--- config.mk ---
export PLATFORM = asap7
export DESIGN_NAME = cost_vector_packer
export DESIGN_NICKNAME = d
export VERILOG_FILES = /design/src/rtl/cost_vector_packer_pkg.sv /design/src/rtl/cost_vector_packer.sv
export SDC_FILE = /design/constraint.sdc
export NUM_CORES = 1
export LEC_CHECK = 0
export BUFFER_PORTS_ARGS = -buffer_cell BUFx2_ASAP7_75t_R
export CAP_MARGIN = 20
export CORE_MARGIN = 2
export CORE_UTILIZATION = 42
export CORNER = TC
export CTS_BUF_LIST = BUFx8_ASAP7_75t_R
export DETAILED_ROUTE_END_ITERATION = 16
export SYNTH_ARGS = -nofsm -noshare
export SYNTH_HDL_FRONTEND = slang
export SYNTH_SLANG_ARGS = --single-unit
--- constraint.sdc ---
# times in ps, capacitances in fF
create_clock -name clk -period 383 [get_ports clk]
set_input_delay 76.6 -clock clk [delete_from_list [all_inputs] [get_ports clk]]
set_output_delay 76.6 -clock clk [all_outputs]
set_load 1 [all_outputs]
--- src/rtl/cost_vector_packer_pkg.sv ---
// cost_vector_packer_pkg: state encoding and sizing helper shared by the cost vector packer.
package cost_vector_packer_pkg;

   typedef enum logic {
      COLLECT = 1'b0,
      HOLD    = 1'b1
   } state_e;

   function automatic int clog2(input int n);
      int r;
      r = 0;
      while ((1 << r) < n) r++;
      return r;
   endfunction

endpackage

--- src/rtl/cost_vector_packer.sv ---
// cost_vector_packer: gathers serial cost words into a padded packed vector for argmin,
// double buffered so one vector collects while the previous waits downstream.
module cost_vector_packer
   import cost_vector_packer_pkg::*;
#(
   parameter int WIDTH     = 7,
   parameter int INPUTS    = 8,
   parameter int CNT_WIDTH = clog2(INPUTS + 1)
) (
   input  logic                    clk,
   input  logic                    rst,
   input  logic [WIDTH-1:0]        in_word,
   input  logic                    in_valid,
   input  logic                    in_last,
   output logic                    in_ready,
   output logic [WIDTH*INPUTS-1:0] out_words,
   output logic [CNT_WIDTH-1:0]    out_count,
   output logic                    out_valid,
   input  logic                    out_ready
);

   localparam int               IW       = clog2(INPUTS);
   localparam logic [WIDTH-1:0] PAD      = '1;
   localparam logic [IW-1:0]    LAST_IDX = IW'(INPUTS - 1);

   state_e                  state_q, state_d;
   logic [IW-1:0]           idx_q, idx_d;
   logic [WIDTH*INPUTS-1:0] coll_q, coll_d, fill, out_words_q, out_words_d;
   logic [CNT_WIDTH-1:0]    hold_cnt_q, hold_cnt_d, out_count_q, out_count_d, cnt;
   logic                    out_valid_q, out_valid_d, out_fire, closing;

   // Collect register with this cycle's word merged in and all later slots padded.
   for (genvar k = 0; k < INPUTS; k++) begin : g_slot
      assign fill[k*WIDTH +: WIDTH] = (IW'(k) < idx_q)  ? coll_q[k*WIDTH +: WIDTH] :
                                      (IW'(k) == idx_q) ? in_word : PAD;
   end

   assign out_fire = out_valid_q && out_ready;
   assign closing  = in_last || (idx_q == LAST_IDX);
   assign cnt      = CNT_WIDTH'(idx_q + 1);

   always_ff @(posedge clk or posedge rst) begin
      if (rst) begin
         state_q     <= COLLECT;
         idx_q       <= '0;
         coll_q      <= '0;
         hold_cnt_q  <= '0;
         out_words_q <= '0;
         out_count_q <= '0;
         out_valid_q <= 1'b0;
      end else begin
         state_q     <= state_d;
         idx_q       <= idx_d;
         coll_q      <= coll_d;
         hold_cnt_q  <= hold_cnt_d;
         out_words_q <= out_words_d;
         out_count_q <= out_count_d;
         out_valid_q <= out_valid_d;
      end
   end

   always_comb begin
      state_d     = state_q;
      idx_d       = idx_q;
      coll_d      = coll_q;
      hold_cnt_d  = hold_cnt_q;
      out_words_d = out_words_q;
      out_count_d = out_count_q;
      out_valid_d = out_valid_q && !out_ready;
      if (state_q == HOLD) begin
         if (out_fire) begin
            state_d     = COLLECT;
            idx_d       = '0;
            out_words_d = coll_q;
            out_count_d = hold_cnt_q;
            out_valid_d = 1'b1;
         end
      end else if (in_valid) begin
         coll_d = fill;
         idx_d  = closing ? '0 : IW'(idx_q + 1);
         if (closing && (!out_valid_q || out_ready)) begin
            out_words_d = fill;
            out_count_d = cnt;
            out_valid_d = 1'b1;
         end else if (closing) begin
            state_d    = HOLD;
            hold_cnt_d = cnt;
         end
      end
   end

   always_comb begin
      in_ready  = (state_q == COLLECT);
      out_words = out_words_q;
      out_count = out_count_q;
      out_valid = out_valid_q;
   end

endmodule

Word-level counts from Yosys, hierarchy flattened
Cells that the tools add are included.
{"block": "classes", "n_reduce_logical": 14, "mux": 36, "n_eq_ne": 9, "bitwise_logic": 2, "n_lt_le_gt_ge": 7, "addsub": 1}
{"operator": "two-way mux 56 bit", "n": 4}
{"operator": "two-way mux 7 bit", "n": 15}
{"operator": "two-way mux 4 bit", "n": 4}
{"operator": "equality test 3 bit, first input constant", "n": 4}
{"operator": "two-way mux 3 bit", "n": 4}
{"operator": "less-than comparator 3 bit, first input constant", "n": 3}
{"operator": "two-way mux 1 bit", "n": 9}
{"operator": "equality test 2 x 3 -> 1 bit, first input constant", "n": 2}
{"operator": "less-than comparator 1 x 3 -> 1 bit, first input constant", "n": 2}
{"operator": "less-than comparator 2 x 3 -> 1 bit, first input constant", "n": 2}
{"operator": "adder 3 x 1 -> 4 bit, second input constant", "n": 1}
{"operator": "AND reduction 2 bit", "n": 2}
{"operator": "AND reduction 4 bit", "n": 1}
{"operator": "nonzero test 2 bit", "n": 2}
{"operator": "equality test 1 x 3 -> 1 bit, first input constant", "n": 1}
{"operator": "equality test 3 bit, second input constant", "n": 1}
{"operator": "logical AND 1 bit", "n": 3}
{"operator": "logical NOT 3 bit", "n": 1}
{"operator": "AND reduction 3 bit", "n": 1}
{"operator": "logical NOT 1 bit", "n": 2}
{"operator": "logical OR 1 bit", "n": 2}
{"operator": "inequality test 2 x 1 -> 1 bit, second input constant", "n": 1}
{"operator": "NOT 1 bit", "n": 2}
{"block": "totals", "regBits": 125, "word_cells": 76, "input_bits": 12, "output_inout_bits": 62}

Longest topological paths before layout
Gate-level depths: netlist of the first run.
{"block": "depth", "word_depth": 6, "mapped_depth": 7}

Worst setup path after synthesis of the first run
No wires, ideal clock.
{"block": "synth_path", "kind": "register to register", "start": "register state_q", "end": "register out_count_q[3] (netlist: out_count[3])", "path_stages_with_launch": 8, "path_buffers": 3, "required_time_ps": 358.9, "slack_ps": 127.7, "arrival_ps": 231.2, "setup_ps": 24.1, "path_cell_list": "DFFASRHQNx1 BUFx6f AND2x4 OA22x2 BUFx6f BUFx4f OA211x2 AOI21x1"}
{"block": "synth_between", "elab_chain_cells": 2}
{"item": "start, declared", "line": "cost_vector_packer.sv:26", "rtl": "state_e state_q, state_d;"}
{"item": "start signal, assigned", "line": "cost_vector_packer.sv:52", "rtl": "state_q <= state_d;"}
{"item": "inequality test 2 x 1 -> 1 bit (no line) or nonzero test 2 bit (tied branches)"}
{"item": "AND reduction 3 bit (no line)"}
{"item": "end signal, assigned", "line": "cost_vector_packer.sv:57", "rtl": "out_count_q <= out_count_d;"}
{"item": "end, declared", "line": "cost_vector_packer.sv:29", "rtl": "logic [CNT_WIDTH-1:0] hold_cnt_q, hold_cnt_d, out_count_q, out_count_d, cnt;"}
Parallel ways exist; a longest one is shown, timed or not.
A chain may end at the register's enable or synchronous reset.

Worst setup path after layout of the first run
Ends and elaborated chain as after synthesis.

==> impl_metrics.csv, run 1 <==
group,metric,value,unit
timing,min_period,346,ps
place,dp_hpwl,1500,µm
routing,via_per_inst,7.17,
layout,syn_to_final_growth,14.7,%
clock_tree,hold_buffers,0,
logic_synthesis,synthTopCellsByArea,"DFFASRHQNx1, AO21x1, NAND2x1, INVx1, OA21x2",
logic_synthesis,avgSynthCellArea,0.142,µm²
layout,final_cell_mix,"DFFASRHQNx1, TIEHIx1, INVx1",
global_route,grt_pass1_vias,6617,
logic_synthesis,synth_top_area_frac,0.475,
place,dp_cells,966,
routing,num_vias,7151,
clock_tree,cts_sinks,125,
critical_path,critPathRequiredTime,425,ps
status,status,"complete, no violations",
logic_synthesis,async_reset_ff_frac,1.00,
clock_tree,worstSkewPairLatency,64,ps
clock_tree,clk_pin_slew,15,ps
logic_synthesis,ys_ff_latch,125,
floorplanning,die_w,19.4,µm
clock_tree,cts_setup_buffers,0,
critical_path,crit_arrival,388,ps
floorplanning,core_area,232,µm²
timing,min_period_over_period,0.904,
layout,instances_no_fill,998,
timing,hold_viol,0,
floorplanning,dieArea,377,µm²
min_path,min_path_type,"in2reg",
timing,setup_viol,0,
routing,wl_per_cell,2.29,µm
timing,rsz0062_at_grt,"no",
clock_tree,h-tree-depth,4,
critical_path,crit_path_max_fanout,60,
logic_synthesis,synth_cell_types,35,
critical_path,critical_path_class,"reg2reg",
routing,drt_iter0_drc,211,
floorplanning,rows,56,
place,io_buffers,73,
power_and_ir_drop,leakage,81.1,nW
logic_synthesis,syn_area,99.9,µm²
logic_synthesis,ys_warn_count,1,
layout,drive_gt1_frac,0.270,
clock_tree,cts_inserted_buffers,17,
floorplanning,pin_count,74,
floorplanning,initial_core_util,0.431,
logic_synthesis,yosysTopAreaCell,"DFFASRHQNx1",
layout,nNetsFinal,885,
timing,fin_setup_tns,0,ps
critical_path,max_stage_delay,80,ps
critical_path,r2r_slack,37,ps
timing,clock_skew,5.90,ps
run,maxCapViolCount,0,
timing,max-slew-margin-rel,0.349,
global_route,grt_max_degree,94,
clock_tree,clockBufferDepth,2,
timing,worst_pin_slew,208,ps
clock_tree,cts_root_buf,"BUFx8",
critical_path,critPathCaptureType,"flop",
routing,dr.pass1.iters,4,
timing,slew_violations,0,
power_and_ir_drop,peakVddDrop,0.00418,V
routing,drc_errors,0,
logic_synthesis,ys_seq_area_frac,0.475,
critical_path,worstSetupStartpointType,"flop",
power_and_ir_drop,powerDensity,17000,mW/mm²
timing,max_freq,2.89,GHz
clock_tree,cts_tree,"done",
global_route,grt_overflow_total,0,
logic_synthesis,syn_inst,702,
floorplanning,die_height,19.4,µm
clock_tree,ctsResizeCount,0,
routing,ant_nets,0,
layout,antennaDiodeCount,0,
logic_synthesis,synth_ff_type,"DFFASRHQNx1",
critical_path,cp_slowest_cell,"DFFASRHQNx1",
global_route,grt_pass1_wl,3610,µm
global_route,gr-usage-all-layers,0.0733,
routing,routed_wl,2290,µm
place,place_congestion,0.556,
critical_path,path_cells,"AND2x4, OA22x2, BUFx3, OA211x2, AOI21x1",
## registers in the layout, summed over array words and instances, names as in the netlist
| name | cells |
|---|---|
| hold_cnt_q | 4 |
| idx_q | 3 |
| out_words | 56 |
| out_count | 4 |
| coll_q | 56 |
| out_valid | 1 |
| state_q | 1 |
## power by group
part	internal, mW	switching, mW
Clock	0.199	0.147
Sequential	0.584	0.0848
Combinational	0.407	0.527
Total	1.19	0.759
## Yosys cell counts, types with 2 or more instances
library cell and count:
OR3x1 39, OA22x2 8, AO22x1 21, BUFx4f 2, OA222x2 7, NAND2x1 57, AND4x1 39, OAI21x1 14
NAND2x2 2, AOI22x1 20, AND2x2 10, AOI21x1 10, AO21x2 20, OA21x2 41, NOR2x1 13, AO21x1 60
BUFx6f 11, DFFASRHQNx1 125, OA211x2 9, OR4x1 8, OR2x2 16, XNOR2x2 2, BUFx2 36, BUFx3 12
INVx1 105, AND3x1 6
## cell type report
class	instances	area (µm²)
clock buffers	22	3.85
clock inverters	10	0.569
tie cells	125	5.47
well taps	112	3.27
repair buffers	89	7.07
flip-flops and latches	125	47.4
multi-input cells	409	42.3
fillers	1248	117
inverters	106	4.68
## cells by family (layout without fill, tap and decap cells)
group,after synthesis,after routing,synth area share
AO/OA/AOI/OAI,211,211,0.235
XOR/XNOR,2,2,0.00321
buffers and inverters,167,227,0.102
flip-flops,125,125,0.475
other,1,125,0.000438
AND/OR/NAND/NOR,196,196,0.185
## metrics by stage
step,hold slack [ps],total power [mW],util,instance area [µm²],setup WS [ps]
floorplan,54.3,1.48,-,105,128
global placement,56.0,1.61,0.475,110,26.2
detailed placement,56.3,1.62,0.475,110,23.8
CTS,29.8,1.96,0.494,115,39.4
global route,25.7,2.03,0.494,115,22.2
finish,29.5,1.95,0.494,115,36.8
## worst paths after layout
| kind | to | start | cells after the start |
|---|---|---|---|
| setup / recovery | out_count[3] | state_q | 5 |
| hold / removal | state_q | out_ready | 2 |
| setup reg to reg | out_count[3] | state_q | 5 |
| hold reg to reg | coll_q[21] | coll_q[21] | 1 |
| max in group asynchronous | hold_cnt_q[0] | rst | 3 |
| min in group asynchronous | out_words[3] | rst | 2 |
## critical path, delay by kind of cell, from the launching register on
kind | cells | cell delay [ps]
compound gates | 3 | 124
flops | 1 | 80
buf+inv | 1 | 60
simple gates | 1 | 46
## layer usage
layer | track usage | vias up | routed length (µm)
M1 | - | 2602 | -
M2 | 0.174 | 4093 | 904
M3 | 0.145 | 394 | 1140
M4 | 0.0242 | 62 | 202
M5 | 0.0147 | 0 | 44
M6 | 0 | 0 | 0
M7 | 0 | - | 0
Note: power is estimated with default switching activity, not from simulation.
==> run 2: changes to the inputs <==
--- a/config.mk
+++ b/config.mk
@@ -7,6 +7,7 @@
 export LEC_CHECK = 0
 export BUFFER_PORTS_ARGS = -buffer_cell BUFx2_ASAP7_75t_R
 export CAP_MARGIN = 20
+export CORE_ASPECT_RATIO = 0.6
 export CORE_MARGIN = 2
 export CORE_UTILIZATION = 42
 export CORNER = TC
==> impl_metrics.csv, run 2 (synthesis gave the netlist of run 1 again) <==
group,metric,value,unit
status,status,"complete, no violations",
timing,max-slew-margin-rel,0.482,
critical_path,critPathCaptureType,"flop",
clock_tree,cts_root_buf,"BUFx8",
clock_tree,cts_sinks,125,
run,maxCapViolCount,0,
layout,fillers,1203,
timing,fin_setup_tns,0,ps
min_path,min_path_type,"in2reg",
place,io_buffers,73,
routing,wl_m3,1060,µm
power_and_ir_drop,leakage,81.3,nW
floorplanning,rows,43,
critical_path,crit_path_max_fanout,20,
clock_tree,worstSkewPairLatency,66,ps
floorplanning,dieArea,381,µm²
critical_path,r2r_slack,65,ps
timing,slew_violations,0,
timing,setup_viol,0,
layout,utilization,0.495,
critical_path,crit_arrival,365,ps
routing,wl_m2,985,µm
global_route,grt_overflow_total,0,
routing,ant_nets,0,
critical_path,critical_path_class,"reg2reg",
routing,num_vias,7471,
critical_path,worstSetupStartpointType,"flop",
timing,min_period,318,ps
layout,nNetsFinal,889,
clock_tree,h-tree-depth,4,
timing,clock_skew,5.08,ps
clock_tree,clockBufferDepth,2,
timing,max_freq,3.14,GHz
clock_tree,cts_setup_buffers,0,
layout,drive_gt1_frac,0.278,
routing,wl_m4,303,µm
layout,final_cell_mix,"DFFASRHQNx1, TIEHIx1, INVx1",
clock_tree,clk_pin_slew,16,ps
layout,syn_to_final_growth,14.1,%
power_and_ir_drop,powerDensity,17100,mW/mm²
layout,seqCellArea,47.4,µm²
global_route,grt_max_degree,61,
routing,via_per_inst,7.65,
timing,worst_pin_slew,166,ps
global_route,gr-usage-all-layers,0.0778,
floorplanning,die_w,23.9,µm
routing,dr.pass1.iters,4,
routing,routed_wl,2410,µm
critical_path,critPathRequiredTime,430,ps
global_route,grt_pass1_wl,3710,µm
timing,min_period_over_period,0.831,
global_route,grt_pass1_vias,6658,
floorplanning,core_area,230,µm²
floorplanning,die_height,15.9,µm
timing,rsz0062_at_grt,"no",
routing,wl_per_cell,2.47,µm
clock_tree,ctsResizeCount,0,
place,dp_hpwl,1640,µm
power_and_ir_drop,peakVddDrop,0.00583,V
layout,antennaDiodeCount,0,
place,place_congestion,0.549,
routing,drt_iter0_drc,245,
clock_tree,cts_inserted_buffers,17,
floorplanning,pin_count,74,
floorplanning,initial_core_util,0.434,
layout,multi_input_area,42.3,µm²
clock_tree,cts_tree,"done",
timing,hold_viol,0,
routing,drc_errors,0,
clock_tree,hold_buffers,0,
-- run 2: changes by cell type in the layout (fill, tap and decap cells not counted), sizes merged --
| cell | delta |
|---|---|
| INV | +5 |
| BUF | -1 |
-- run 2: worst paths after layout --
path | startpoint | end | cells past startpoint
min in group asynchronous | rst | out_words[24] | 2
worst max-delay path | state_q | out_words[18] | 6
max in group asynchronous | rst | coll_q[19] | 3
worst min register to register | coll_q[21] | coll_q[21] | 1
worst max register to register | state_q | out_words[18] | 6
worst min-delay path | out_ready | state_q | 2
-- run 2: final cells by class --
| class | instances | share of cell area |
|---|---|---|
| tie | 125 | 0.0480 |
| clock buffer | 17 | 0.0261 |
| multi-input combinational | 409 | 0.371 |
| sequential | 125 | 0.416 |
| tap | 86 | 0.0220 |
| inverter | 106 | 0.0411 |
| timing repair buffer | 93 | 0.0656 |
| clock inverter | 15 | 0.0105 |
-- run 2: power by group --
part | switching, mW | internal [mW]
combinational | 0.536 | 0.409
sequential | 0.0842 | 0.583
clock | 0.169 | 0.166
-- run 2: worst max-delay path, cell delays in order, from the launching register on --
cell and delay [ps]:
DFFASRHQNx1 67, BUFx3 35, NOR2x1 23, OA22x2 38, NAND2x2 42, BUFx6f 42, OA21x2 33
-- run 2: routing by layer --
layer | share of wire | GRT usage
M2 | 0.41 | 0.195
M3 | 0.44 | 0.138
M4 | 0.13 | 0.0314
M5 | 0.026 | 0.0183
M6 | 0 | 0
M7 | 0 | 0
-- run 2: metrics by stage --
stage               cell area, µm²  cells  setup slack [ps]  power, mW  hold WS (ps)
floorplan                      105    826               128       1.48          54.3
global placement               110    944              61.0       1.61          56.1
detailed placement             110    944              58.9       1.62          56.8
CTS                            114    976              74.6       1.96          28.5
global route                   114    976              59.0       2.02          28.3
finish                         114    976              64.8       1.95          29.4
==> run 3: changes to the inputs <==
--- a/config.mk
+++ b/config.mk
@@ -5,6 +5,7 @@
 export SDC_FILE = /design/constraint.sdc
 export NUM_CORES = 1
 export LEC_CHECK = 0
+export ABC_AREA = 1
 export BUFFER_PORTS_ARGS = -buffer_cell BUFx2_ASAP7_75t_R
 export CAP_MARGIN = 20
 export CORE_ASPECT_RATIO = 0.6
==> constraint.sdc (replaced) <==
# times in ps, capacitances in fF
create_clock -name clk -period 255 [get_ports clk]
set_input_delay 51 -clock clk [delete_from_list [all_inputs] [get_ports clk]]
set_output_delay 51 -clock clk [all_outputs]
set_load 1 [all_outputs]
==> impl_metrics.csv, run 3 <==
group,metric,value,unit
critical_path,crit_path_max_fanout,53,
logic_synthesis,ys_warn_count,1,
clock_tree,clk_pin_slew,15,ps
power_and_ir_drop,leakage,104,nW
timing,setup_ws,-7.26,ps
global_route,gr-usage-all-layers,0.0740,
timing,max-slew-margin-rel,0.545,
clock_tree,clockBufferDepth,2,
layout,layout_commonest_cell,"AOI21x1",
timing,slew_violations,0,
min_path,min_path_type,"in2async",
logic_synthesis,syn_area,112,µm²
logic_synthesis,ys_ff_latch,125,
layout,final_cell_mix,"AOI21x1, DFFASRHQNx1, TIEHIx1",
layout,instances_no_fill,1182,
floorplanning,rows,46,
status,violations,"negative setup slack",
critical_path,critical_path_class,"reg2reg",
clock_tree,cts_tree,"done",
logic_synthesis,syn_inst,842,
floorplanning,die_height,16.6,µm
logic_synthesis,synth_most_common_cell,"AOI21x1",
critical_path,worstSetupStartpointType,"flop",
global_route,grt_pass1_vias,7092,
power_and_ir_drop,p_switching,1.46,mW
logic_synthesis,yosysTopAreaCell,"DFFASRHQNx1",
power_and_ir_drop,powerDensity,25200,mW/mm²
clock_tree,cts_root_buf,"BUFx8",
clock_tree,cts_inserted_buffers,17,
logic_synthesis,synthTopCellsByArea,"DFFASRHQNx1, AOI21x1, OAI21x1, NOR2x1, NAND2x1",
layout,fillers,1456,
layout,nNetsFinal,1092,
power_and_ir_drop,p_seq_frac,0.320,
clock_tree,worstSkewPairLatency,63,ps
routing,drt_iter0_drc,219,
place,dp_slack,-14.9,ps
logic_synthesis,avgSynthCellArea,0.133,µm²
critical_path,critPathCaptureType,"flop",
logic_synthesis,async_reset_ff_frac,1.00,
timing,max_freq,3.81,GHz
layout,drive_gt1_frac,0.215,
floorplanning,dieArea,418,µm²
critical_path,crit_arrival,306,ps
place,dp_cells,1126,
place,place_congestion,0.561,
routing,via_per_inst,6.79,
floorplanning,core_area,261,µm²
logic_synthesis,synth_ff_type,"DFFASRHQNx1",
global_route,grt_overflow_total,0,
power_and_ir_drop,p_int,1.97,mW
place,dp_hpwl,1780,µm
routing,routed_wl,2540,µm
power_and_ir_drop,design_power_total,3.43,mW
critical_path,r2r_slack,-7,ps
timing,worst_pin_slew,146,ps
logic_synthesis,synth_top_area_frac,0.423,
global_route,grt_pass1_wl,3940,µm
global_route,m4_usage,0.0267,
critical_path,critPathRequiredTime,298,ps
power_and_ir_drop,swShare,0.426,
routing,wl_per_cell,2.15,µm
routing,num_vias,8026,
routing,drc_errors,0,
timing,clock_skew,3.21,ps
clock_tree,h-tree-depth,4,
clock_tree,cts_sinks,125,
global_route,m2_usage,0.192,
place,io_buffers,73,
power_and_ir_drop,share_comb_of_total_power,0.540,
timing,min_period,262,ps
floorplanning,initial_core_util,0.429,
power_and_ir_drop,clockPowerShare,0.140,
timing,rsz0062_at_grt,"yes",
layout,syn_to_final_growth,21.3,%
power_and_ir_drop,peakVddDrop,0.00865,V
global_route,grt_max_degree,54,
timing,setup_viol,30,
timing,hold_viol,0,
layout,antennaDiodeCount,0,
logic_synthesis,netlist_top_cells_count,"AOI21x1, DFFASRHQNx1, INVx1, NOR2x1, NAND2x1",
timing,fin_setup_tns,-77.3,ps
routing,dr.pass1.iters,4,
floorplanning,pin_count,74,
run,maxCapViolCount,0,
logic_synthesis,synth_cell_types,25,
global_route,gr-max-usage-layer,"M2",
layout,utilization,0.521,
logic_synthesis,ys_seq_area_frac,0.423,
routing,ant_nets,0,
global_route,gr-usage-m3,0.128,
status,status,"finished with violations",
timing,min_period_over_period,1.03,
floorplanning,die_w,25.1,µm
[run 3: changes by cell type in the layout (fill, tap and decap cells not counted), moves of 34 or more]
cell / change
OA21x2: -34
AOI21x1: +140
OR3x1: -38
OAI21x1: +65
AND4x1: -39
NOR2x1: +81
[run 3: metrics by stage]
step,cell area (µm²),hold slack [ps]
2_1_floorplan,117,63.3
3_3_place_gp,127,66.6
3_5_place_dp,127,66.8
4_1_cts,134,15.0
5_1_grt,136,15.1
6_report,136,19.6
[run 3: cells by family (layout without fill, tap and decap cells)]
family,count (synthesis),in the layout,share of synthesized area
compound gates,295,295,0.293
simple gates,244,244,0.193
buf+inv,175,299,0.0883
flops,125,125,0.423
xor+xnor,2,2,0.00286
other cells,1,125,0.000391
[run 3: final timing paths]
kind | endpoint | cells past startpoint | from
max | out_words[23] | 7 | state_q
min | coll_q[42] | 3 | rst
max reg2reg | out_words[23] | 7 | state_q
min reg2reg | out_words[21] | 3 | out_words[21]
max in group asynchronous | out_words[41] | 4 | rst
min in group clk | out_valid | 3 | out_ready
[run 3: routing by layer]
metal  vias up  wire, µm
M7           -         0
M6           0         0
M5           0        49
M4          61       211
M3         363      1130
M2        4579      1150
M1        3023         -
[run 3: area by class of cell]
class	count	area [µm²]	area share
Tap cell	92	2.68	0.0198
Multi-Input combinational cell	541	55.3	0.407
Inverter	118	5.35	0.0394
Timing Repair Buffer	152	15.7	0.115
Clock inverter	9	0.423	0.00311
Clock buffer	20	3.50	0.0258
Sequential cell	125	47.4	0.349
Tie cell	125	5.47	0.0403
[run 3: critical path, stage by stage, from the launching register on]
cell and delay [ps]:
DFFASRHQNx1 63, BUFx3 26, BUFx3 20, BUFx10 33, NOR2x1 30, AOI21x1 21
NAND2x1 14, NAND2x1 12
[run 3: power by group through the flow]
stage / Clock (mW) / Combinational (mW) / Sequential, mW
4_1_cts: 0.488 / 1.82 / 1.10
3_3_place_gp: 0 / 1.72 / 1.11
2_1_floorplan: 0 / 1.37 / 1.09
5_1_grt: 0.509 / 1.96 / 1.11
6_report: 0.481 / 1.85 / 1.10
3_5_place_dp: 0 / 1.72 / 1.11
[run 3: timing repair]
action                     in CTS  in global routing
pin swaps                      10                  6
setup endpoints to repair      73                 86
hold buffers                    1                  0
hold endpoints to repair        2                  0
setup buffers                  17                  6
cloned                          3                  2
gates resized for setup        34                 27
